The PDK used here is ASAP7 with modified .lib files: the timing, capacitance and power values were changed, while the .lef, .gds and wire RC files are unchanged. All results below are for the modified .lib, and differ from what the original PDK gives.

==> config.mk <==
export PLATFORM = asap7
export DESIGN_NAME = icmp_rx_parser
export DESIGN_NICKNAME = d
export VERILOG_FILES = /design/src/rtl/icmp_rx_parser.sv
export SDC_FILE = /design/constraint.sdc
export NUM_CORES = 1
export LEC_CHECK = 0
export ABC_CLOCK_PERIOD_IN_PS = 1020
export BUFFER_PORTS_ARGS = -buffer_cell BUFx2_ASAP7_75t_R
export CAP_MARGIN = 15
export CORE_MARGIN = 1
export CORE_UTILIZATION = 60
export CORNER = TC
export DETAILED_ROUTE_END_ITERATION = 6
export GPL_ROUTABILITY_DRIVEN = 0
export PLACE_DENSITY = 0.9
export SLEW_MARGIN = 0
export SYNTH_ARGS = -nofsm -noshare
export SYNTH_HDL_FRONTEND = slang
export SYNTH_SLANG_ARGS = --single-unit
export TC_NLDM_LIB_FILES = /design/modified/asap7sc7p5t_AO_RVT_TT_nldm_211120.lib /design/modified/asap7sc7p5t_INVBUF_RVT_TT_nldm_220122.lib /design/modified/asap7sc7p5t_OA_RVT_TT_nldm_211120.lib /design/modified/asap7sc7p5t_SIMPLE_RVT_TT_nldm_211120.lib /design/modified/asap7sc7p5t_SEQ_RVT_TT_nldm_220123.lib
==> constraint.sdc <==
# times in ps, capacitances in fF
create_clock -name clk -period 1020 [get_ports clk]
set_input_delay 153 -clock clk [delete_from_list [all_inputs] [get_ports clk]]
set_output_delay 153 -clock clk [all_outputs]
set_load 1 [all_outputs]
==> src/rtl/icmp_rx_parser.sv <==
// ICMP receive parser: checks the 8-byte header, stores echo data into the receive RAM and
// reports done/err/drop. Define ICMP_RX_CKSUM_EN to build the checksum check.
module icmp_rx_parser #(
  parameter int RAM_AW = 11
) (
  input  logic              clk,
  input  logic              rst_n,
  input  logic              in_valid,
  input  logic [7:0]        in_data,
  input  logic              in_last,
  input  logic              reply_busy,
  output logic              ram_wr_en,
  output logic [RAM_AW-1:0] ram_wr_addr,
  output logic [7:0]        ram_wr_data,
  output logic              pkt_done,
  output logic              pkt_err,
  output logic              pkt_drop,
  output logic [15:0]       icmp_id,
  output logic [15:0]       icmp_seq,
  output logic [RAM_AW:0]   data_len,
  output logic [2:0]        dbg_state
);

  localparam logic [2:0] S_IDLE = 3'd0;
  localparam logic [2:0] S_HDR  = 3'd1;
  localparam logic [2:0] S_DATA = 3'd2;
  localparam logic [2:0] S_CHK  = 3'd3;
  localparam logic [2:0] S_DROP = 3'd4;

  // Stream handshake: in_valid qualifies in_data/in_last for one cycle; there is no
  // backpressure, every valid byte is consumed in the cycle it is presented.
  logic [2:0]        state_q, state_d;
  logic [2:0]        hdr_cnt_q, hdr_cnt_d;
  logic [7:0]        type_q, type_d;
  logic [7:0]        code_q, code_d;
  logic [15:0]       id_q, id_d;
  logic [15:0]       seq_q, seq_d;
  logic [RAM_AW:0]   data_cnt_q, data_cnt_d;
  logic              ovf_q, ovf_d;
  logic              wr_en_q, wr_en_d;
  logic [RAM_AW-1:0] wr_addr_q, wr_addr_d;
  logic [7:0]        wr_data_q, wr_data_d;
  logic              done_q, done_d;
  logic              err_q, err_d;
  logic              drop_q, drop_d;
  logic [15:0]       icmp_id_q, icmp_id_d;
  logic [15:0]       icmp_seq_q, icmp_seq_d;
  logic [RAM_AW:0]   data_len_q, data_len_d;
  logic              acc_start;
  logic              acc_add;
  logic              cksum_ok;
  logic              good;

  assign good = (type_q == 8'd8) && (code_q == 8'd0) && !ovf_q && cksum_ok;

  always_comb begin
    state_d    = state_q;
    hdr_cnt_d  = hdr_cnt_q;
    type_d     = type_q;
    code_d     = code_q;
    id_d       = id_q;
    seq_d      = seq_q;
    data_cnt_d = data_cnt_q;
    ovf_d      = ovf_q;
    wr_en_d    = 1'b0;
    wr_addr_d  = wr_addr_q;
    wr_data_d  = wr_data_q;
    done_d     = 1'b0;
    err_d      = 1'b0;
    drop_d     = 1'b0;
    icmp_id_d  = icmp_id_q;
    icmp_seq_d = icmp_seq_q;
    data_len_d = data_len_q;
    acc_start  = 1'b0;
    acc_add    = 1'b0;
    case (state_q)
      S_IDLE: begin
        if (in_valid) begin
          if (reply_busy) begin
            if (in_last) drop_d = 1'b1;
            else         state_d = S_DROP;
          end else begin
            type_d     = in_data;
            hdr_cnt_d  = 3'd1;
            data_cnt_d = '0;
            ovf_d      = 1'b0;
            acc_start  = 1'b1;
            if (in_last) err_d = 1'b1;
            else         state_d = S_HDR;
          end
        end
      end
      S_HDR: begin
        if (in_valid) begin
          acc_add   = 1'b1;
          hdr_cnt_d = hdr_cnt_q + 3'd1;
          case (hdr_cnt_q)
            3'd1:    code_d       = in_data;
            3'd4:    id_d[15:8]   = in_data;
            3'd5:    id_d[7:0]    = in_data;
            3'd6:    seq_d[15:8]  = in_data;
            3'd7:    seq_d[7:0]   = in_data;
            default: ;
          endcase
          // Byte 7 ending the packet is a legal zero-length echo request.
          if (hdr_cnt_q == 3'd7) begin
            data_cnt_d = '0;
            state_d    = in_last ? S_CHK : S_DATA;
          end else if (in_last) begin
            err_d   = 1'b1;
            state_d = S_IDLE;
          end
        end
      end
      S_DATA: begin
        if (in_valid) begin
          acc_add = 1'b1;
          if (data_cnt_q[RAM_AW]) begin
            ovf_d = 1'b1;
          end else begin
            wr_en_d    = 1'b1;
            wr_addr_d  = data_cnt_q[RAM_AW-1:0];
            wr_data_d  = in_data;
            data_cnt_d = data_cnt_q + 1'b1;
          end
          if (in_last) state_d = S_CHK;
        end
      end
      S_CHK: begin
        if (good) begin
          done_d     = 1'b1;
          icmp_id_d  = id_q;
          icmp_seq_d = seq_q;
          data_len_d = data_cnt_q;
        end else begin
          err_d = 1'b1;
        end
        state_d = S_IDLE;
      end
      S_DROP: begin
        if (in_valid && in_last) begin
          drop_d  = 1'b1;
          state_d = S_IDLE;
        end
      end
      default: state_d = S_IDLE;
    endcase
  end

  always_ff @(posedge clk or negedge rst_n) begin
    if (!rst_n) begin
      state_q    <= S_IDLE;
      hdr_cnt_q  <= '0;
      type_q     <= '0;
      code_q     <= '0;
      id_q       <= '0;
      seq_q      <= '0;
      data_cnt_q <= '0;
      ovf_q      <= 1'b0;
      wr_en_q    <= 1'b0;
      wr_addr_q  <= '0;
      wr_data_q  <= '0;
      done_q     <= 1'b0;
      err_q      <= 1'b0;
      drop_q     <= 1'b0;
      icmp_id_q  <= '0;
      icmp_seq_q <= '0;
      data_len_q <= '0;
    end else begin
      state_q    <= state_d;
      hdr_cnt_q  <= hdr_cnt_d;
      type_q     <= type_d;
      code_q     <= code_d;
      id_q       <= id_d;
      seq_q      <= seq_d;
      data_cnt_q <= data_cnt_d;
      ovf_q      <= ovf_d;
      wr_en_q    <= wr_en_d;
      wr_addr_q  <= wr_addr_d;
      wr_data_q  <= wr_data_d;
      done_q     <= done_d;
      err_q      <= err_d;
      drop_q     <= drop_d;
      icmp_id_q  <= icmp_id_d;
      icmp_seq_q <= icmp_seq_d;
      data_len_q <= data_len_d;
    end
  end

`ifdef ICMP_RX_CKSUM_EN
  // Even-offset bytes are word high bytes; an odd trailing byte is implicitly zero-padded.
  logic [31:0] acc_q, acc_d;
  logic        odd_q, odd_d;
  logic [15:0] word;
  logic [16:0] fold1;
  logic [15:0] fold2;

  always_comb begin
    word  = odd_q ? {8'h00, in_data} : {in_data, 8'h00};
    acc_d = acc_q;
    odd_d = odd_q;
    if (acc_start) begin
      acc_d = {16'h0000, in_data, 8'h00};
      odd_d = 1'b1;
    end else if (acc_add) begin
      acc_d = acc_q + {16'h0000, word};
      odd_d = ~odd_q;
    end
    fold1    = {1'b0, acc_q[15:0]} + {1'b0, acc_q[31:16]};
    fold2    = fold1[15:0] + {15'h0000, fold1[16]};
    cksum_ok = (fold2 == 16'hFFFF);
  end

  always_ff @(posedge clk or negedge rst_n) begin
    if (!rst_n) begin
      acc_q <= '0;
      odd_q <= 1'b0;
    end else begin
      acc_q <= acc_d;
      odd_q <= odd_d;
    end
  end
`else
  logic unused_acc_ctrl;
  assign unused_acc_ctrl = acc_start ^ acc_add;
  assign cksum_ok        = 1'b1;
`endif

  assign ram_wr_en   = wr_en_q;
  assign ram_wr_addr = wr_addr_q;
  assign ram_wr_data = wr_data_q;
  assign pkt_done    = done_q;
  assign pkt_err     = err_q;
  assign pkt_drop    = drop_q;
  assign icmp_id     = icmp_id_q;
  assign icmp_seq    = icmp_seq_q;
  assign data_len    = data_len_q;
  assign dbg_state   = state_q;

endmodule
==> asap7_excerpts/config.mk <==
# Excerpt of asap7/config.mk
# A value set with ?= is a default, which the design's own settings replace.
export DONT_USE_CELLS          = *x1p*_ASAP7* *xp*_ASAP7*
export DONT_USE_CELLS          += SDF* ICG*
export IO_PLACER_H             ?= M4
export IO_PLACER_V             ?= M5
export MIN_ROUTING_LAYER       ?= M2
export MIN_CLK_ROUTING_LAYER   ?= M4
export MAX_ROUTING_LAYER       ?= M7
==> asap7_excerpts/tech.lef <==
# Excerpt of asap7/lef/asap7_tech_1x_201209.lef
LAYER M1
  TYPE ROUTING ;
  DIRECTION VERTICAL ;
  PITCH 0.036 ;
  WIDTH 0.018 ;
END M1
LAYER M2
  TYPE ROUTING ;
  DIRECTION HORIZONTAL ;
  WIDTH 0.018 ;
  PITCH 0.045 0.036 ;
END M2
LAYER M3
  TYPE ROUTING ;
  DIRECTION VERTICAL ;
  PITCH 0.036 ;
  WIDTH 0.018 ;
END M3
LAYER M4
  TYPE ROUTING ;
  DIRECTION HORIZONTAL ;
  PITCH 0.048 ;
  WIDTH 0.024 ;
END M4
LAYER M5
  TYPE ROUTING ;
  DIRECTION VERTICAL ;
  PITCH 0.048 ;
  WIDTH 0.024 ;
END M5
LAYER M6
  TYPE ROUTING ;
  DIRECTION HORIZONTAL ;
  PITCH 0.064 ;
  WIDTH 0.032 ;
END M6
LAYER M7
  TYPE ROUTING ;
  DIRECTION VERTICAL ;
  PITCH 0.064 ;
  WIDTH 0.032 ;
  TYPE ROUTING ;
  DIRECTION VERTICAL ;
END M7
# Excerpt of asap7/lef/asap7sc7p5t_28_R_1x_220121a.lef
SITE asap7sc7p5t
  CLASS CORE ;
  SIZE 0.054 BY 0.270 ;
END asap7sc7p5t
==> asap7_excerpts/setRC.tcl <==
# Excerpt of asap7/setRC.tcl
# Resistance in kohm and capacitance in fF, per um of wire. Final timing uses extracted values instead.
set_layer_rc -layer M2 -resistance 4.62311E-02 -capacitance 1.84542E-01
set_layer_rc -layer M3 -resistance 3.63251E-02 -capacitance 1.53955E-01
set_layer_rc -layer M4 -resistance 2.03083E-02 -capacitance 1.89434E-01
set_layer_rc -layer M5 -resistance 1.93005E-02 -capacitance 1.71593E-01
set_layer_rc -layer M6 -resistance 1.18619E-02 -capacitance 1.76146E-01
set_layer_rc -layer M7 -resistance 1.25311E-02 -capacitance 1.47030E-01
set_wire_rc -signal -resistance 3.23151E-02 -capacitance 1.73323E-01
set_wire_rc -clock -resistance 5.13971E-02 -capacitance 1.44549E-01
==> asap7_excerpts/modified/cells.lib <==
/* modified .lib (not the original values) */
/* Excerpt of the modified library that the flow read. Cells: for some kinds of gate, the type with
   the most total area after synthesis of the first run. Some cells of the worst setup path after
   synthesis of the first run are included. Delay tables are given for some arcs of that path, cut
   to the rows and columns near its slews and loads. Where several tables fit an arc's edges, the
   slowest sets its delay; tables that set no delay on this path are left out. Further tables are
   examples, with their first few index points only. Units and nominal conditions, the same in each
   file, are given once. Other cells, attributes and tables are omitted. */
/* /design/modified/asap7sc7p5t_AO_RVT_TT_nldm_211120.lib (modified) */
library (asap7sc7p5t_AO_RVT_TT_nldm_211120) {
  delay_model : table_lookup;
  capacitive_load_unit (1,ff);
  leakage_power_unit : "1pW";
  time_unit : "1ps";
  voltage_unit : "1V";
  nom_voltage : 0.7;
  lu_table_template (delay_template_7x7_x1) {
    variable_1 : input_net_transition;
    variable_2 : total_output_net_capacitance;
  }
  cell (AO21x1_ASAP7_75t_R) {
    area : 0.08748;
    leakage_power () {
      value : 64.3065;
    }
    pin (Y) {
      direction : output;
      function : "(A1 * A2) + (B)";
      timing () {
        related_pin : "A1";
        timing_sense : positive_unate;
        timing_type : combinational;
        cell_rise (delay_template_7x7_x1) {
          index_1 ("5, 10, 20");
          index_2 ("0.72, 1.44");
          values ( \
            "13.9677, 16.7091", \
            "14.8958, 17.6359", \
            "16.6006, 19.3436" \
          );
        }
      }
    }
    pin (A1) {
      direction : input;
      capacitance : 0.683911;
    }
    pin (A2) {
      direction : input;
      capacitance : 0.701125;
    }
    pin (B) {
      direction : input;
      capacitance : 0.702007;
    }
  }
}
/* /design/modified/asap7sc7p5t_INVBUF_RVT_TT_nldm_220122.lib (modified) */
library (asap7sc7p5t_INVBUF_RVT_TT_nldm_211120) {
  lu_table_template (delay_template_7x7_x1) {
    variable_1 : input_net_transition;
    variable_2 : total_output_net_capacitance;
  }
  cell (BUFx3_ASAP7_75t_R) {
    area : 0.08748;
    pin (Y) {
      direction : output;
      function : "A";
      timing () {
        related_pin : "A";
        timing_sense : positive_unate;
        timing_type : combinational;
        cell_fall (delay_template_7x7_x1) {
          index_1 ("10, 20, 40");
          index_2 ("2.88, 5.76");
          values ( \
            "26.5307, 31.3774", \
            "31.265, 36.0849", \
            "39.4193, 44.3991" \
          );
        }
      }
    }
    pin (A) {
      direction : input;
      capacitance : 0.755508;
    }
  }
  cell (BUFx6f_ASAP7_75t_R) {
    area : 0.1458;
    leakage_power () {
      value : 261.934;
    }
    pin (Y) {
      direction : output;
      function : "A";
      timing () {
        related_pin : "A";
        timing_sense : positive_unate;
        timing_type : combinational;
        cell_fall (delay_template_7x7_x1) {
          index_1 ("10, 20, 40");
          index_2 ("5.76, 11.52, 23.04");
          values ( \
            "25.7177, 30.5776, 39.2484", \
            "30.2878, 35.1482, 43.7983", \
            "38.187, 43.2163, 51.9373" \
          );
        }
      }
    }
    pin (A) {
      direction : input;
      capacitance : 1.44344;
    }
  }
  cell (INVx1_ASAP7_75t_R) {
    area : 0.04374;
    leakage_power () {
      value : 35.2996;
    }
    pin (Y) {
      direction : output;
      function : "!A";
      timing () {
        related_pin : "A";
        timing_sense : negative_unate;
        timing_type : combinational;
        cell_rise (delay_template_7x7_x1) {
          index_1 ("5, 10");
          index_2 ("0.72, 1.44");
          values ( \
            "7.04529, 10.0381", \
            "8.87335, 11.8482" \
          );
        }
      }
    }
    pin (A) {
      direction : input;
      capacitance : 0.588932;
    }
  }
}
/* /design/modified/asap7sc7p5t_OA_RVT_TT_nldm_211120.lib (modified) */
library (asap7sc7p5t_OA_RVT_TT_nldm_211120) {
  lu_table_template (delay_template_7x7_x1) {
    variable_1 : input_net_transition;
    variable_2 : total_output_net_capacitance;
  }
  power_lut_template (power_template_7x7_x1) {
    variable_1 : input_transition_time;
    variable_2 : total_output_net_capacitance;
  }
  cell (OA21x2_ASAP7_75t_R) {
    area : 0.10206;
    leakage_power () {
      value : 76.4635;
    }
    pin (Y) {
      direction : output;
      function : "(A1 * B) + (A2 * B)";
      timing () {
        related_pin : "B";
        timing_sense : positive_unate;
        timing_type : combinational;
        when : "(A1 * !A2)";
        cell_rise (delay_template_7x7_x1) {
          index_1 ("20, 40");
          index_2 ("1.44, 2.88, 5.76");
          values ( \
            "23.7185, 27.1683, 33.1669", \
            "27.5375, 31.0293, 37.0804" \
          );
        }
      }
      internal_power () {
        related_pin : "B";
        when : "(!A1 * A2)";
        rise_power (power_template_7x7_x1) {
          index_1 ("5, 10, 20");
          index_2 ("1.44, 2.88, 5.76");
          values ( \
            "0.228271, 0.239302, 0.250494", \
            "0.223404, 0.234103, 0.245581", \
            "0.217905, 0.222857, 0.235324" \
          );
        }
      }
    }
    pin (A1) {
      direction : input;
      capacitance : 0.726636;
    }
    pin (A2) {
      direction : input;
      capacitance : 0.766207;
    }
    pin (B) {
      direction : input;
      capacitance : 0.750177;
    }
  }
}
/* /design/modified/asap7sc7p5t_SIMPLE_RVT_TT_nldm_211120.lib (modified) */
library (asap7sc7p5t_SIMPLE_RVT_TT_nldm_211120) {
  lu_table_template (delay_template_7x7_x1) {
    variable_1 : input_net_transition;
    variable_2 : total_output_net_capacitance;
  }
  power_lut_template (power_template_7x7_x1) {
    variable_1 : input_transition_time;
    variable_2 : total_output_net_capacitance;
  }
  cell (AND4x1_ASAP7_75t_R) {
    area : 0.10206;
    leakage_power () {
      value : 52.5128;
    }
    pin (Y) {
      direction : output;
      function : "(A * B * C * D)";
      timing () {
        related_pin : "A";
        timing_sense : positive_unate;
        timing_type : combinational;
        cell_rise (delay_template_7x7_x1) {
          index_1 ("5, 10");
          index_2 ("0.72, 1.44");
          values ( \
            "35.1335, 40.6366", \
            "36.6394, 42.1895" \
          );
        }
      }
    }
    pin (A) {
      direction : input;
      capacitance : 0.707598;
    }
    pin (B) {
      direction : input;
      capacitance : 0.6575;
    }
    pin (C) {
      direction : input;
      capacitance : 0.653672;
    }
    pin (D) {
      direction : input;
      capacitance : 0.675657;
    }
  }
  cell (NAND2x1_ASAP7_75t_R) {
    area : 0.08748;
    leakage_power () {
      value : 51.0919;
    }
    pin (Y) {
      direction : output;
      function : "(!A) + (!B)";
      timing () {
        related_pin : "B";
        timing_sense : negative_unate;
        timing_type : combinational;
        cell_rise (delay_template_7x7_x1) {
          index_1 ("10, 20");
          index_2 ("0.72, 1.44, 2.88");
          values ( \
            "12.6009, 16.3291, 23.6125", \
            "16.5024, 20.8071, 28.0879" \
          );
        }
      }
      internal_power () {
        related_pin : "B";
        rise_power (power_template_7x7_x1) {
          index_1 ("5, 10, 20");
          index_2 ("0.72, 1.44, 2.88");
          values ( \
            "0.193895, 0.201608, 0.207855", \
            "0.186267, 0.19231, 0.1993", \
            "0.178721, 0.183319, 0.190284" \
          );
        }
      }
    }
    pin (A) {
      direction : input;
      capacitance : 0.930772;
    }
    pin (B) {
      direction : input;
      capacitance : 0.930911;
    }
  }
  cell (NOR2x1_ASAP7_75t_R) {
    area : 0.08748;
    leakage_power () {
      value : 36.1076;
    }
    pin (Y) {
      direction : output;
      function : "(!A * !B)";
      timing () {
        related_pin : "A";
        timing_sense : negative_unate;
        timing_type : combinational;
        cell_rise (delay_template_7x7_x1) {
          index_1 ("5, 10, 20");
          index_2 ("0.72, 1.44, 2.88");
          values ( \
            "7.97669, 10.388, 15.1384", \
            "9.26898, 11.6994, 16.4744", \
            "11.3208, 14.0251, 18.8258" \
          );
        }
      }
    }
    pin (A) {
      direction : input;
      capacitance : 1.23167;
    }
    pin (B) {
      direction : input;
      capacitance : 1.25113;
    }
  }
  cell (OR2x2_ASAP7_75t_R) {
    area : 0.08748;
    pin (Y) {
      direction : output;
      function : "(A) + (B)";
      timing () {
        related_pin : "B";
        timing_sense : positive_unate;
        timing_type : combinational;
        cell_fall (delay_template_7x7_x1) {
          index_1 ("20, 40");
          index_2 ("1.44, 2.88");
          values ( \
            "29.7807, 33.5132", \
            "36.26, 40.0487" \
          );
        }
      }
    }
    pin (A) {
      direction : input;
      capacitance : 0.511784;
    }
    pin (B) {
      direction : input;
      capacitance : 0.525972;
    }
  }
  cell (OR4x1_ASAP7_75t_R) {
    area : 0.10206;
    leakage_power () {
      value : 79.0559;
    }
    pin (Y) {
      direction : output;
      function : "(A) + (B) + (C) + (D)";
    }
    pin (A) {
      direction : input;
      capacitance : 0.602137;
    }
    pin (B) {
      direction : input;
      capacitance : 0.557374;
    }
    pin (C) {
      direction : input;
      capacitance : 0.553255;
    }
    pin (D) {
      direction : input;
      capacitance : 0.572904;
    }
  }
  cell (TIEHIx1_ASAP7_75t_R) {
    area : 0.04374;
    leakage_power () {
      value : 0.499795;
    }
    pin (H) {
      direction : output;
      function : "1";
    }
  }
  cell (XNOR2x2_ASAP7_75t_R) {
    area : 0.16038;
    leakage_power () {
      value : 165.576;
    }
    pin (Y) {
      direction : output;
      function : "(A * B) + (!A * !B)";
      timing () {
        related_pin : "A";
        timing_sense : positive_unate;
        timing_type : combinational;
        when : "B";
        cell_rise (delay_template_7x7_x1) {
          index_1 ("5, 10");
          index_2 ("1.44, 2.88");
          values ( \
            "27.2598, 31.8603", \
            "28.6971, 33.297" \
          );
        }
      }
    }
    pin (A) {
      direction : input;
      capacitance : 0.972655;
    }
    pin (B) {
      direction : input;
      capacitance : 0.940348;
    }
  }
}
/* /design/modified/asap7sc7p5t_SEQ_RVT_TT_nldm_220123.lib (modified) */
library (asap7sc7p5t_SEQ_RVT_TT_nldm_220123) {
  lu_table_template (delay_template_7x7) {
    variable_1 : input_net_transition;
    variable_2 : total_output_net_capacitance;
  }
  power_lut_template (passive_power_template_7x1) {
    variable_1 : input_transition_time;
  }
  cell (DFFASRHQNx1_ASAP7_75t_R) {
    area : 0.37908;
    leakage_power () {
      value : 158.705;
    }
    pin (QN) {
      direction : output;
      function : "IQN";
      timing () {
        related_pin : "CLK";
        timing_sense : non_unate;
        timing_type : rising_edge;
        cell_rise (delay_template_7x7) {
          index_1 ("5, 10, 20");
          index_2 ("0.72, 1.44");
          values ( \
            "69.2361, 76.238", \
            "71.5644, 78.5641", \
            "76.0942, 83.1172" \
          );
        }
      }
    }
    pin (CLK) {
      direction : input;
      capacitance : 0.472157;
      internal_power () {
        when : "(!D * !RESETN * !SETN * !QN)";
        rise_power (passive_power_template_7x1) {
          index_1 ("5, 10, 20");
          values ( \
            "0.400521, 0.396162, 0.388842" \
          );
        }
      }
    }
    pin (D) {
      direction : input;
      capacitance : 0.572913;
    }
    pin (RESETN) {
      direction : input;
      capacitance : 0.754586;
    }
    pin (SETN) {
      direction : input;
      capacitance : 1.10104;
    }
    ff (IQN,IQNN) {
      clear : "!SETN";
      clocked_on : "CLK";
      next_state : "!D";
      preset : "!RESETN";
    }
  }
}
The following results are with the modified .lib, not the original.
Yosys cells after proc, flatten, opt, wreduce, memory -nomap -nowiden
Cells that the tools add are included.

Register bits after elaboration: 134. Input bits: 13.

Add/sub/neg operators: 2. Eq/ne operators: 21. Muxes and demuxes: 44. Bitwise operators: 2. Reductions and logical operators: 22.

Operators by type and width (number): 2-to-1 mux 12 bit (6); 2-to-1 mux 3 bit (13); case mux 12 bit (3 select lines) (1); AND reduction 3 bit (7); != test 2 bit (second input constant) (10); 2-to-1 mux 1 bit (19); equality test 3 bit (second input constant) (5); AND reduction 7 bit (2); adder 12 x 1 -> 12 bit (second input constant) (1); case mux 3 bit (4 select lines) (1); equality test 8 x 4 -> 1 bit (second input constant) (1); zero test 8 bit (1); equality test 3 x 1 -> 1 bit (second input constant) (2); equality test 3 x 2 -> 1 bit (second input constant) (2); case mux 3 bit (2 select lines) (1); AND reduction 6 bit (1); AND reduction 5 bit (1); case mux 1 bit (2 select lines) (2); AND reduction 4 bit (1); nonzero test 2 bit (2); adder 3 x 1 -> 3 bit (second input constant) (1); logical AND 1 bit (3); zero test 3 bit (1); != test 3 bit (second input constant) (1); 5 further kinds (6).

Depth between registers and ports, before layout
Gate-level depths: netlist of the first run.

Depth in word-level cells: 5. Gate-level depth with buffers: 9.

Worst setup path after synthesis of the first run
OpenSTA, ideal clock, no wires.

Path type: input-to-reg. From: input port in_valid. To: register seq_q[13]. Library setup time: 25.3 ps. Data arrival time: 374.6 ps. Setup slack: 620.1 ps. Stages: 8. Buffers on the path: 3. Path through: NAND3x2 OR2x2 BUFx3 OR4x1 BUFx6f BUFx6f NAND2x1 OA21x2.

Word-level cells in the longest chain between the ends: 1.

RTL lines: from (decl) (RTL line 8) `input logic in_valid,`; AND reduction 3 bit (no line); to (signal assigned) (RTL line 175) `seq_q <= seq_d;`; to (decl) (RTL line 37) `logic [15:0] seq_q, seq_d;`.

Every way passes these cells. A chain may end at the register's enable or synchronous reset.

Worst setup path in the final report of the first run
From: register state_q[0], in the netlist dbg_state[0]. To: register data_len_q[7], in the netlist data_len[7].

Word-level cells in the longest chain between the ends: 2.

RTL lines: from (decl) (RTL line 32) `logic [2:0] state_q, state_d;`; from (signal assigned) (RTL line 170) `state_q <= state_d;`; equality test 3 x 2 -> 1 bit (RTL line 76) `case (state_q)`; AND reduction 2 bit (no line); to (signal assigned) (RTL line 186) `data_len_q <= data_len_d;`; to (decl) (RTL line 48) `logic [RAM_AW:0] data_len_q, data_len_d;`.

Every way passes these cells.

The excerpt's cells in the synthesized netlist of the first run
Instances and area: DFFASRHQNx1 (number 134, area of all instances 50.797 um^2); OA21x2 (number 96, area of all instances 9.798 um^2); NAND2x1 (number 93, area of all instances 8.136 um^2); INVx1 (number 88, area of all instances 3.849 um^2); AO21x1 (number 31, area of all instances 2.712 um^2); BUFx6f (number 12, area of all instances 1.750 um^2); NOR2x1 (number 20, area of all instances 1.750 um^2); AND4x1 (number 12, area of all instances 1.225 um^2); OR4x1 (number 10, area of all instances 1.021 um^2); XNOR2x2 (number 5, area of all instances 0.802 um^2); OR2x2 (number 4, area of all instances 0.350 um^2); BUFx3 (number 2, area of all instances 0.175 um^2); TIEHIx1 (number 1, area of all instances 0.044 um^2); other types (20) (number 81, area of all instances 9.010 um^2); total (number 589, area of all instances 91.417 um^2).

Worst setup path after synthesis of the first run, arc by arc
OpenSTA, ideal clock, no wires.

Path type: input-to-reg. Arrival at the input port: 153.0 ps.

Arc by arc: NAND3x2 (timing arc C to Y, edges rise to fall, input slew 0.0 ps, fanout 4, output load 2.34 fF, arc delay 11.5 ps); OR2x2 (timing arc B to Y, edges fall to fall, input slew 28.6 ps, fanout 1, output load 0.76 fF, arc delay 30.8 ps); BUFx3 (timing arc A to Y, edges fall to fall, input slew 10.5 ps, fanout 7, output load 4.89 fF, arc delay 30.1 ps); OR4x1 (timing arc D to Y, edges fall to fall, input slew 20.1 ps, fanout 1, output load 1.44 fF, arc delay 47.6 ps); BUFx6f (timing arc A to Y, edges fall to fall, input slew 22.0 ps, fanout 7, output load 7.03 fF, arc delay 32.2 ps); BUFx6f (timing arc A to Y, edges fall to fall, input slew 16.6 ps, fanout 10, output load 7.99 fF, arc delay 30.6 ps); NAND2x1 (timing arc B to Y, edges fall to rise, input slew 17.8 ps, fanout 1, output load 0.75 fF, arc delay 15.8 ps); OA21x2 (timing arc B to Y, edges rise to rise, input slew 26.7 ps, fanout 1, output load 0.57 fF, arc delay 22.9 ps).

Data arrival time: 374.6 ps. Required time: 994.7 ps. Setup slack: 620.1 ps.

The following results are with the modified .lib, not the original.
==> run metrics, run 1 <==
row cnt=between 40 and 50; yosys warns=1; f_max=approximately 1600 MHz; TritonCTS clock tree=built; sequential share of the synthesized area=55.6%; clock-pin slew on the worst setup and hold paths=20 ps; crit path to=data_len[7]; internal power=535 µW; Max FO, Critical Path=37; CP peak stage delay=~170 ps; area grow syn2layout=16.8%; CTS Sinks=134; worst-skew pair later-pin latency=between 100 and 150 ps; Post-DRT Antenna Nets=0; DR vias/cell=6.64; max_cap viols=0; crit path from=dbg_state[0]; FF-to-FF End=data_len[7]; Sw Share=24.8%; Setup crit end kind=register; Placed Cells incl. Taps=between 800 and 900; Layout Cells excl Fill=893; die height=between 10 and 15 µm; io pins=83; clock root buffer=BUFx4; critical path's slowest cell=DFFASRHQNx1; Worst R2R Setup Slack=380 ps; final hold vios=0; Num CTS Buffers=17; R2R depth=5; Initial Util=between 60% and 70%; path length in cells of the critical path=5; distinct cell type count after synthesis=33; post-detailed-placement half-perimeter wirelength=1170 µm; Crit Path Class=register to register; largest net degree at the start of global routing=~80; total global routing overflow=0; drt first-iter violations=154; Min Hold Slack=between 30 and 40 ps; Static Leak=43.0 nW; Critical Path Start Type=register; minimum clock period=approximately 640 ps; worst path cell trace=INVx1 -> AND3x1 -> AND3x2 -> BUFx3 -> OA21x2; hold crit path type=input port to async pin; Avg Cell Area, Syn=0.155 µm²; cell count after synthesis=589; Sequential Power Share=43.9%; nets=slightly above 800; GR Util All Layers=9.92%; diode count=0; Die ar.=206 µm²; Design Area, Final=107 µm²; wire length per cell=roughly 1.8 µm; Clock Skew=between 7 and 8 ps; Final Setup Violations=0; Cell Area, Synth=about 91 µm²; Worst Path Required=between 1000 and 1500 ps; final wirelength=approximately 1600 µm; max-slew violations=0; placed cell areas=102 µm²; Power Dens Cells=6660 mW/mm²; DRC errors left=0; Combinational Power Share=25.8%; Vias=5927; clock buffer depth=2; crit path buf inv count=2; Synth Register Bits=134; fraction of layout cells with a size suffix above 1=29.0%; post-CTS sizing=0; Post CTS Setup Buffer Count=0; first-pass GRT wire length=2660 µm; setup TNS=0 ps; H-tree depth=4; status=finished clean; RSZ-0062 raised after global routing=no; TritonRoute pass-1 iters=4; critical path's top delay family=simple AND/OR/NAND/NOR gates; worst r2r src=dbg_state[0]; power share of the clock group=30.3%; CP arrival=731 ps; floorplan core area=150 µm²; cts hold-fix bufs=0; switching pwr=176 µW; fillers=701; Port Buffers=just over 80; Peak VDD IR=2.29 mV; worst slew margin relative to its limit=23.2%; Die X=between 10 and 15 µm; vias in the first global route=5433; final worst-path cycle share=62.7%; Slew @ Worst Pin=246 ps
## metal layers
metal | wire length [µm] | global-route usage, % | vias up
M3 | 829 | 19.9 | 463
M6 | 0 | 0 | 0
M2 | 528 | 23.0 | 3223
M7 | 0 | 0 | -
M1 | - | - | 2174
M4 | 224 | 3.03 | 67
M5 | 52 | 3.01 | 0
## cell usage in the layout (no fill, tap or decap), types with 2 or more instances in the layout
cell and n:
OR2x2 4, TIEHIx1 134, AND3x1 13, AND2x2 8, BUFx6f 5, NOR3x1 3, BUFx8 4, AO32x1 4
AND5x1 6, OR4x1 10, NOR2x1 20, BUFx2 81, AO21x1 31, DFFASRHQNx1 134, OA211x2 3, OR3x1 11
AOI21x1 4, BUFx10 16, XNOR2x2 5, NAND2x1 93, OAI21x1 2, INVx2 3, INVx1 91, BUFx3 2
OA21x2 96, AND4x1 12
## kinds of logic after synthesis
| kind of cell | share of synthesized area [%] |
|---|---|
| flip-flops | 55.6 |
| AND/OR/NAND/NOR | 19.1 |
| XOR/XNOR | 0.877 |
| buffers and inverters | 8.96 |
| AO/OA/AOI/OAI | 15.5 |
| other | 0.0478 |
## cell type report
class                   instances  area (µm²)  share of cell area [%]
flip-flops and latches        134        50.8                    47.6
multi-input cells             331        32.4                    30.3
repair buffers                 84        6.20                    5.80
tie cells                     134        5.86                    5.49
clock buffers                  26        4.80                    4.49
inverters                      91        4.02                    3.77
well taps                      90        2.62                    2.46
clock inverters                 3       0.131                   0.123
## metrics by stage
stage	worst slack, ps	util (%)	total power [mW]
floorplan	620	-	0.473
global placement	409	68.1	0.495
detailed placement	394	68.1	0.499
CTS	388	71.4	0.711
global route	360	71.4	0.727
finish	380	71.4	0.711
## worst min path at each step
| stage | start | endpoint | slack [ps] | depth (start not counted) |
|---|---|---|---|---|
| 2_1_floorplan | data_cnt_q[0] | data_cnt_q[0] | 80 | 1 |
| 3_3_place_gp | data_cnt_q[0] | data_cnt_q[0] | 83 | 1 |
| 3_5_place_dp | type_q[3] | type_q[3] | 85 | 2 |
| 4_1_cts | rst_n | icmp_id[1] | 54 | 1 |
| 5_1_grt | rst_n | icmp_id[1] | 43 | 1 |
| 6_report | rst_n | icmp_id[1] | 38 | 1 |
## registers in the layout (all words and copies together), names as in the netlist, 8 cells and up
signal and count:
data_len 12, icmp_id 16, seq_q 16, ram_wr_addr 11, type_q 8, icmp_seq 16, id_q 16, data_cnt_q 12
ram_wr_data 8, code_q 8
## cell usage after synthesis
master,n,area share (%)
AND2x2,8,0.77
AND3x1,13,1.2
AND3x2,1,0.11
AND4x1,12,1.3
AND4x2,1,0.13
AND5x1,6,0.77
AND5x2,1,0.32
AO21x1,31,3.0
AO22x1,1,0.14
AO32x1,4,0.51
AOI21x1,4,0.51
BUFx10,1,0.22
BUFx12f,4,1.1
BUFx2,12,0.96
BUFx3,2,0.19
BUFx4f,1,0.13
BUFx6f,12,1.9
DFFASRHQNx1,134,56
INVx1,88,4.2
INVx2,3,0.19
NAND2x1,93,8.9
NAND3x1,1,0.18
NAND3x2,1,0.32
NOR2x1,20,1.9
NOR3x1,3,0.53
OA211x2,3,0.38
OA21x2,96,11
OAI21x1,2,0.26
OR2x2,4,0.38
OR3x1,11,1.1
OR4x1,10,1.1
TIEHIx1,1,0.048
XNOR2x2,5,0.88
## power groups by stage
stage          registers, mW  logic (mW)  clock network [mW]
2_1_floorplan          0.304       0.169                   0
3_3_place_gp           0.316       0.179                   0
3_5_place_dp           0.317       0.183                   0
4_1_cts                0.312       0.184               0.216
5_1_grt                0.314       0.191               0.221
6_report               0.312       0.184               0.215
Note: power is estimated with default switching activity, not from simulation.
==> run 2: changes to the inputs <==
Settings changed: ABC_AREA from default to 1, ABC_CLOCK_PERIOD_IN_PS 1020 to 590, PLACE_DENSITY 0.9 to 0.89.
Clock period 1020 ps to 590 ps, I/O delays scaled along.
The following results are with the modified .lib, not the original.
==> run 2 against run 1 <==
Against the previous run:
- sequential cell count is the same
- sequential share of layout area shrank 6.7 points
- global-route usage is 0.15 points lower
- clock skew grew 0.50 ps
- synthesized area increased by 17%
- combinational power increased by 120%
- register-to-register slack got worse by 270 ps
- synthesized cell count rose by 23%
- total power grew 81%
- non-clock buffer count rose by 14
- worst setup slack got worse by 270 ps
- critical path type unchanged
==> run metrics, run 2 <==
worst path cell trace=INVx6 -> NOR3x2 -> NAND2x2 -> INVx3 -> NAND2x2 -> BUFx6f -> AO21x1; floorplan core area=176 µm² (+17%); Critical Path Start Type=register; Max FO, Critical Path=24 (-35%); final wirelength=1780 µm (+9.1%); max-slew violations=0 (unchanged); drt first-iter violations=122 (-21%); diode count=0 (unchanged); critical path's slowest cell=DFFASRHQNx1; final worst-path cycle share=81.7% (+19 points); total global routing overflow=0 (unchanged); wire length per cell=1.69 µm (-7.4%); Cell Area, Synth=107 µm² (+17%); Worst R2R Setup Slack=108 ps (-272 ps); Die X=15.3 µm (+6.9%); TritonRoute pass-1 iters=4 (unchanged); GR M2 Demand/Resource=22.8% (-0.19 points); leading cell types by count after synthesis=INVx1 (145), NOR2x1 (140), DFFASRHQNx1 (134); Initial Util=60.7% (-0.46 points); clock buffer depth=2 (unchanged); CP peak stage delay=139 ps (-26 ps); ys flop type=DFFASRHQNx1; R2R depth=7 (+2); minimum clock period=482 ps (-158 ps); Crit Path Class=register to register; Setup crit end kind=register; DR vias/cell=6.14 (-7.5%); commonest cells after routing, fill and taps aside=INVx1 (148), NOR2x1 (140), DFFASRHQNx1 (134), TIEHIx1 (134), BUFx2 (91); most frequent cell after synthesis=INVx1; Clock Skew=7.68 ps (+0.503 ps); setup TNS=0 ps (unchanged); distinct cell type count after synthesis=38 (+15%); FF-to-FF End=ram_wr_data[4]; Avg Cell Area, Syn=0.147 µm² (-5.3%); Vias=6461 (+9.0%); worst-skew pair later-pin latency=119 ps (about the same); f_max=2070 MHz (+33%); cell count after synthesis=725 (+23%); M4 Use GR=2.67% (-0.36 points); fin util=70.7% (-0.66 points); clock root buffer=BUFx4; vias in the first global route=6158 (+13%); fraction of layout cells with a size suffix above 1=21.3% (-7.7 points); crit path from=dbg_state[2]; clock-pin slew on the worst setup and hold paths=20 ps (about the same); largest net degree at the start of global routing=79 (-3.7%); Static Leak=47.3 nW (+10%); Peak VDD IR=3.98 mV (+74%); worst r2r src=dbg_state[2]; post-detailed-placement half-perimeter wirelength=1330 µm (+14%); Slew @ Worst Pin=231 ps (-14.5 ps); Area contributors post-synth=DFFASRHQNx1 (48%), NOR2x1 (11%), NOR3x1 (8.0%), NOR2x2 (6.2%), INVx1 (5.9%); top cell type's share of synthesized area=47.7% (-7.9 points); post-CTS sizing=0 (unchanged); Design Area, Final=124 µm² (+16%); DRC errors left=0 (unchanged); Synth area leader=DFFASRHQNx1; CP arrival=575 ps (-155 ps); Top cell by count, worst path=NAND2x2; Post-DRT Antenna Nets=0 (unchanged); Post-synth ARST share=100% (unchanged); H-tree depth=4 (unchanged); Port Buffers=82 (unchanged); GR Util All Layers=9.77% (-0.15 points); Synth Register Bits=134 (unchanged); RSZ-0062 raised after global routing=no; Most Crowded Layer GR=M2; sequential share of the synthesized area=47.7% (-7.9 points); max_cap viols=0 (unchanged); Worst Path Required=683 ps (-427 ps); worst slew margin relative to its limit=27.8% (+4.5 points); most common library cell in the layout ignoring fill and taps=INVx1; Num CTS Buffers=17 (unchanged); final hold vios=0 (unchanged); first-pass GRT wire length=2950 µm (+11%); status=finished clean; io pins=83 (unchanged); nets=959 (+19%); CTS Sinks=134 (unchanged); hold crit path type=input port to async pin; placed cell areas=119 µm² (+17%); TritonCTS clock tree=built; Final Setup Violations=0 (unchanged); M3 Resource Use GR=19.8% (-0.064 points); area grow syn2layout=16.6%; die height=15.3 µm (+6.9%); yosys warns=1 (unchanged); Die ar.=235 µm² (+14%); row cnt=49 (+8.9%); Power Dens Cells=10300 mW/mm² (+55%)
==> run 2: changes by cell type after synthesis, sizes merged, moves of 12 or more <==
cell   change
AND4      -12
AO21      +37
AOI21     +15
INV       +62
NAND2     -67
NOR2     +165
NOR3      +51
OA21      -89
OAI21     +21
==> run 2: final cells by class <==
class                      count  area, µm²
tap                           98       2.86
clock buffer                  23       4.59
sequential                   134       50.8
multi-input combinational    408       45.1
inverter                     153       6.98
clock inverter                 4      0.204
fill                         832       51.4
tie                          134       5.86
timing repair buffer          98       7.92
==> run 2: worst max path at each step <==
stage	end	slack, ps
2_1_floorplan	data_cnt_q[10]	247
3_3_place_gp	ram_wr_data[7]	134
3_5_place_dp	ram_wr_data[4]	125
4_1_cts	ram_wr_data[2]	119
5_1_grt	ram_wr_data[2]	97
6_report	ram_wr_data[4]	108
==> run 2: metrics by stage <==
step	cells	setup WS, ps	total power, mW	hold WS (ps)
floorplan	858	247	0.874	59.9
global placement	1015	134	0.914	76.1
detailed placement	1015	125	0.921	76.2
CTS	1050	119	1.29	0.312
global route	1052	96.7	1.31	6.68
finish	1052	108	1.28	7.51
==> run 2: cells by family (layout without fill, tap and decap cells) <==
group                  count (synthesis)  after routing  synth area share [%]
buffers and inverters                182            278                  9.98
AO/OA/AOI/OAI                        122            122                  11.8
other                                  1            134                0.0410
flip-flops                           134            134                  47.7
XOR/XNOR                               3              3                 0.451
AND/OR/NAND/NOR                      283            283                  30.1
==> run 2: where the power goes <==
group | leakage [nW] | internal, mW | switching [mW]
Clock | 4.48 | 0.266 | 0.104
Combinational | 31.1 | 0.178 | 0.227
Sequential | 11.8 | 0.452 | 0.0579
==> run 2: timing repair <==
action,CTS,global route
setup endpoints to repair,0,0
setup buffers,0,0
hold buffers,8,2
endpoints found under the hold margin,80,6
==> run 2: critical path: cells and delay by family, from the launching register on <==
kind            cells  cell delay [ps]
compound gates      1               22
buf+inv             3              123
flops               1              139
simple gates        3              150
==> run 2: metal layers <==
metal | wire, µm | vias to the layer above
M2 | 630 | 3509
M4 | 186 | 73
M1 | - | 2501
M3 | 909 | 378
M6 | 0 | 0
M5 | 56 | 0
M7 | 0 | -
==> run 3: changes to the inputs <==
Settings changed: ABC_CLOCK_PERIOD_IN_PS 590 to 470.
Clock period 590 ps to 470 ps, I/O delays scaled along.
The following results are with the modified .lib, not the original.
==> run 3 against run 2 <==
Against the previous run:
- sequential cell count is the same
- utilization grew 1.1 points
- die area is the same
- critical path depth shrank 1
- clock skew grew 0.19 ps
- non-clock buffer count grew 18
- critical path type unchanged
- largest cell class unchanged
==> run metrics, run 3 (same netlist as run 2, synthesis figures left out) <==
status=finished clean; Critical Path Start Type=register; Layout Cells excl Fill=1074 (+2.1%); final hold vios=0 (unchanged); setup TNS=0 ps (unchanged); Initial Util=60.7% (unchanged); commonest cells after routing, fill and taps aside=INVx1 (145), NOR2x1 (140), DFFASRHQNx1 (134), TIEHIx1 (134), BUFx2 (100); Setup crit end kind=register; Static Leak=48.7 nW (+2.9%); Clock Skew=7.87 ps (+0.189 ps); TritonRoute pass-1 iters=3 (-1); power share of the clock group=31.8% (+3.0 points); DR vias/cell=6.26 (+1.9%); Top cell by count, worst path=NAND2x2; switching pwr=505 µW (+30%); Num CTS Buffers=17 (unchanged); post-CTS sizing=0 (unchanged); Power Dens Cells=13500 mW/mm² (+30%); CP peak stage delay=142 ps (+2 ps); Sequential Power Share=37.3% (-2.4 points); clock root buffer=BUFx4; clock-pin slew on the worst setup and hold paths=21 ps (+2 ps); minimum clock period=418 ps (-63.7 ps); vias in the first global route=6149 (-0.15%); internal power=1.19 mW (+33%); Post-DRT Antenna Nets=0 (unchanged); diode count=0 (unchanged); clock buffer depth=2 (unchanged); area grow syn2layout=18.5%; Worst Path Required=566 ps (-118 ps); CP arrival=514 ps (-61 ps); RSZ-0062 raised after global routing=no; cts hold-fix bufs=16 (+8); H-tree depth=4 (unchanged); fraction of layout cells with a size suffix above 1=23.4% (+2.1 points); total global routing overflow=0 (unchanged); Combinational Power Share=30.9% (-0.6 points); post-detailed-placement half-perimeter wirelength=1320 µm (-1.2%); Peak VDD IR=4.58 mV (+15%); Sw Share=29.7% (-0.52 points); Post CTS Setup Buffer Count=0 (unchanged); first-pass GRT wire length=2980 µm (+1.1%); crit path buf inv count=2 (-1); io pins=83 (unchanged); DRC errors left=0 (unchanged); fin util=71.9% (+1.1 points); critical path's top delay family=flip-flops; floorplan core area=176 µm² (unchanged); critical path's slowest cell=DFFASRHQNx1; drt first-iter violations=203 (+66%); worst path cell trace=NOR3x2 -> NAND2x2 -> INVx3 -> NAND2x2 -> BUFx3 -> AO21x2; hold crit path type=input port to register; Max FO, Critical Path=22 (-8.3%); Min Hold Slack=4.03 ps (-3.48 ps); Placed Cells incl. Taps=1024 (+0.89%); die height=15.3 µm (unchanged); GR Util All Layers=10.1% (+0.29 points); max-slew violations=0 (unchanged); Die X=15.3 µm (unchanged); worst slew margin relative to its limit=14.0% (-14 points); most common library cell in the layout ignoring fill and taps=INVx1; Total Power=1.70 mW (+32%); largest net degree at the start of global routing=76 (-3.8%); row cnt=49 (unchanged); fillers=804 (-3.4%); worst-skew pair later-pin latency=121 ps (+2 ps); CTS Sinks=134 (unchanged); final worst-path cycle share=89.0% (+7.3 points); nets=977 (+1.9%); Crit Path Class=register to register; max_cap viols=0 (unchanged); wire length per cell=1.72 µm (+1.3%); TritonCTS clock tree=built; Slew @ Worst Pin=275 ps (+44.1 ps); f_max=2390 MHz (+15%); final wirelength=1840 µm (+3.4%); Final Setup Violations=0 (unchanged); Port Buffers=82 (unchanged); Die ar.=235 µm² (unchanged); Vias=6720 (+4.0%)
-- run 3: layout make-up --
class | instances | area, µm² | area share, %
Sequential cell | 134 | 50.8 | 40.2
Multi-Input combinational cell | 408 | 45.1 | 35.7
Clock buffer | 26 | 5.35 | 4.24
Tap cell | 98 | 2.86 | 2.26
Inverter | 153 | 6.98 | 5.53
Tie cell | 134 | 5.86 | 4.64
Clock inverter | 5 | 0.481 | 0.381
Timing Repair Buffer | 116 | 8.89 | 7.04
-- run 3: worst paths after layout --
path                                 from        endpoint  slack [ps]  cells past startpoint
max                          dbg_state[1]  ram_wr_addr[9]          52                      6
max in group asynchronous           rst_n           ovf_q         263                      4
min reg2reg                ram_wr_addr[0]  ram_wr_addr[0]          76                      1
min                            in_data[5]        id_q[13]           4                      3
max reg2reg                  dbg_state[1]  ram_wr_addr[9]          52                      6
min in group asynchronous           rst_n       seq_q[15]           7                      3
-- run 3: power groups by stage --
stage / registers [mW] / logic (mW) / clock network (mW)
2_1_floorplan: 0.631 / 0.466 / 0
3_5_place_dp: 0.644 / 0.518 / 0
3_3_place_gp: 0.644 / 0.511 / 0
5_1_grt: 0.637 / 0.548 / 0.555
6_report: 0.634 / 0.526 / 0.540
4_1_cts: 0.633 / 0.526 / 0.543
-- run 3: worst reg2reg max path, stage delays in order, from the launching register on --
cell	delay (ps)
DFFASRHQNx1	142
NOR3x2	50
NAND2x2	45
INVx3	24
NAND2x2	24
BUFx3	68
AO21x2	41
-- run 3: per-layer routing --
| layer | up-vias | wire [µm] | track usage, % |
|---|---|---|---|
| M7 | - | 0 | 0 |
| M6 | 0 | 0 | 0 |
| M5 | 0 | 59 | 3.20 |
| M4 | 73 | 207 | 2.86 |
| M3 | 441 | 953 | 20.3 |
| M2 | 3665 | 624 | 23.2 |
| M1 | 2541 | - | - |
-- run 3: metrics by stage --
| stage | instance area (µm²) | setup slack [ps] |
|---|---|---|
| 2_1_floorplan | 112 | 127 |
| 3_3_place_gp | 119 | 70.0 |
| 3_5_place_dp | 119 | 64.5 |
| 4_1_cts | 126 | 58.6 |
| 5_1_grt | 126 | 46.0 |
| 6_report | 126 | 51.7 |
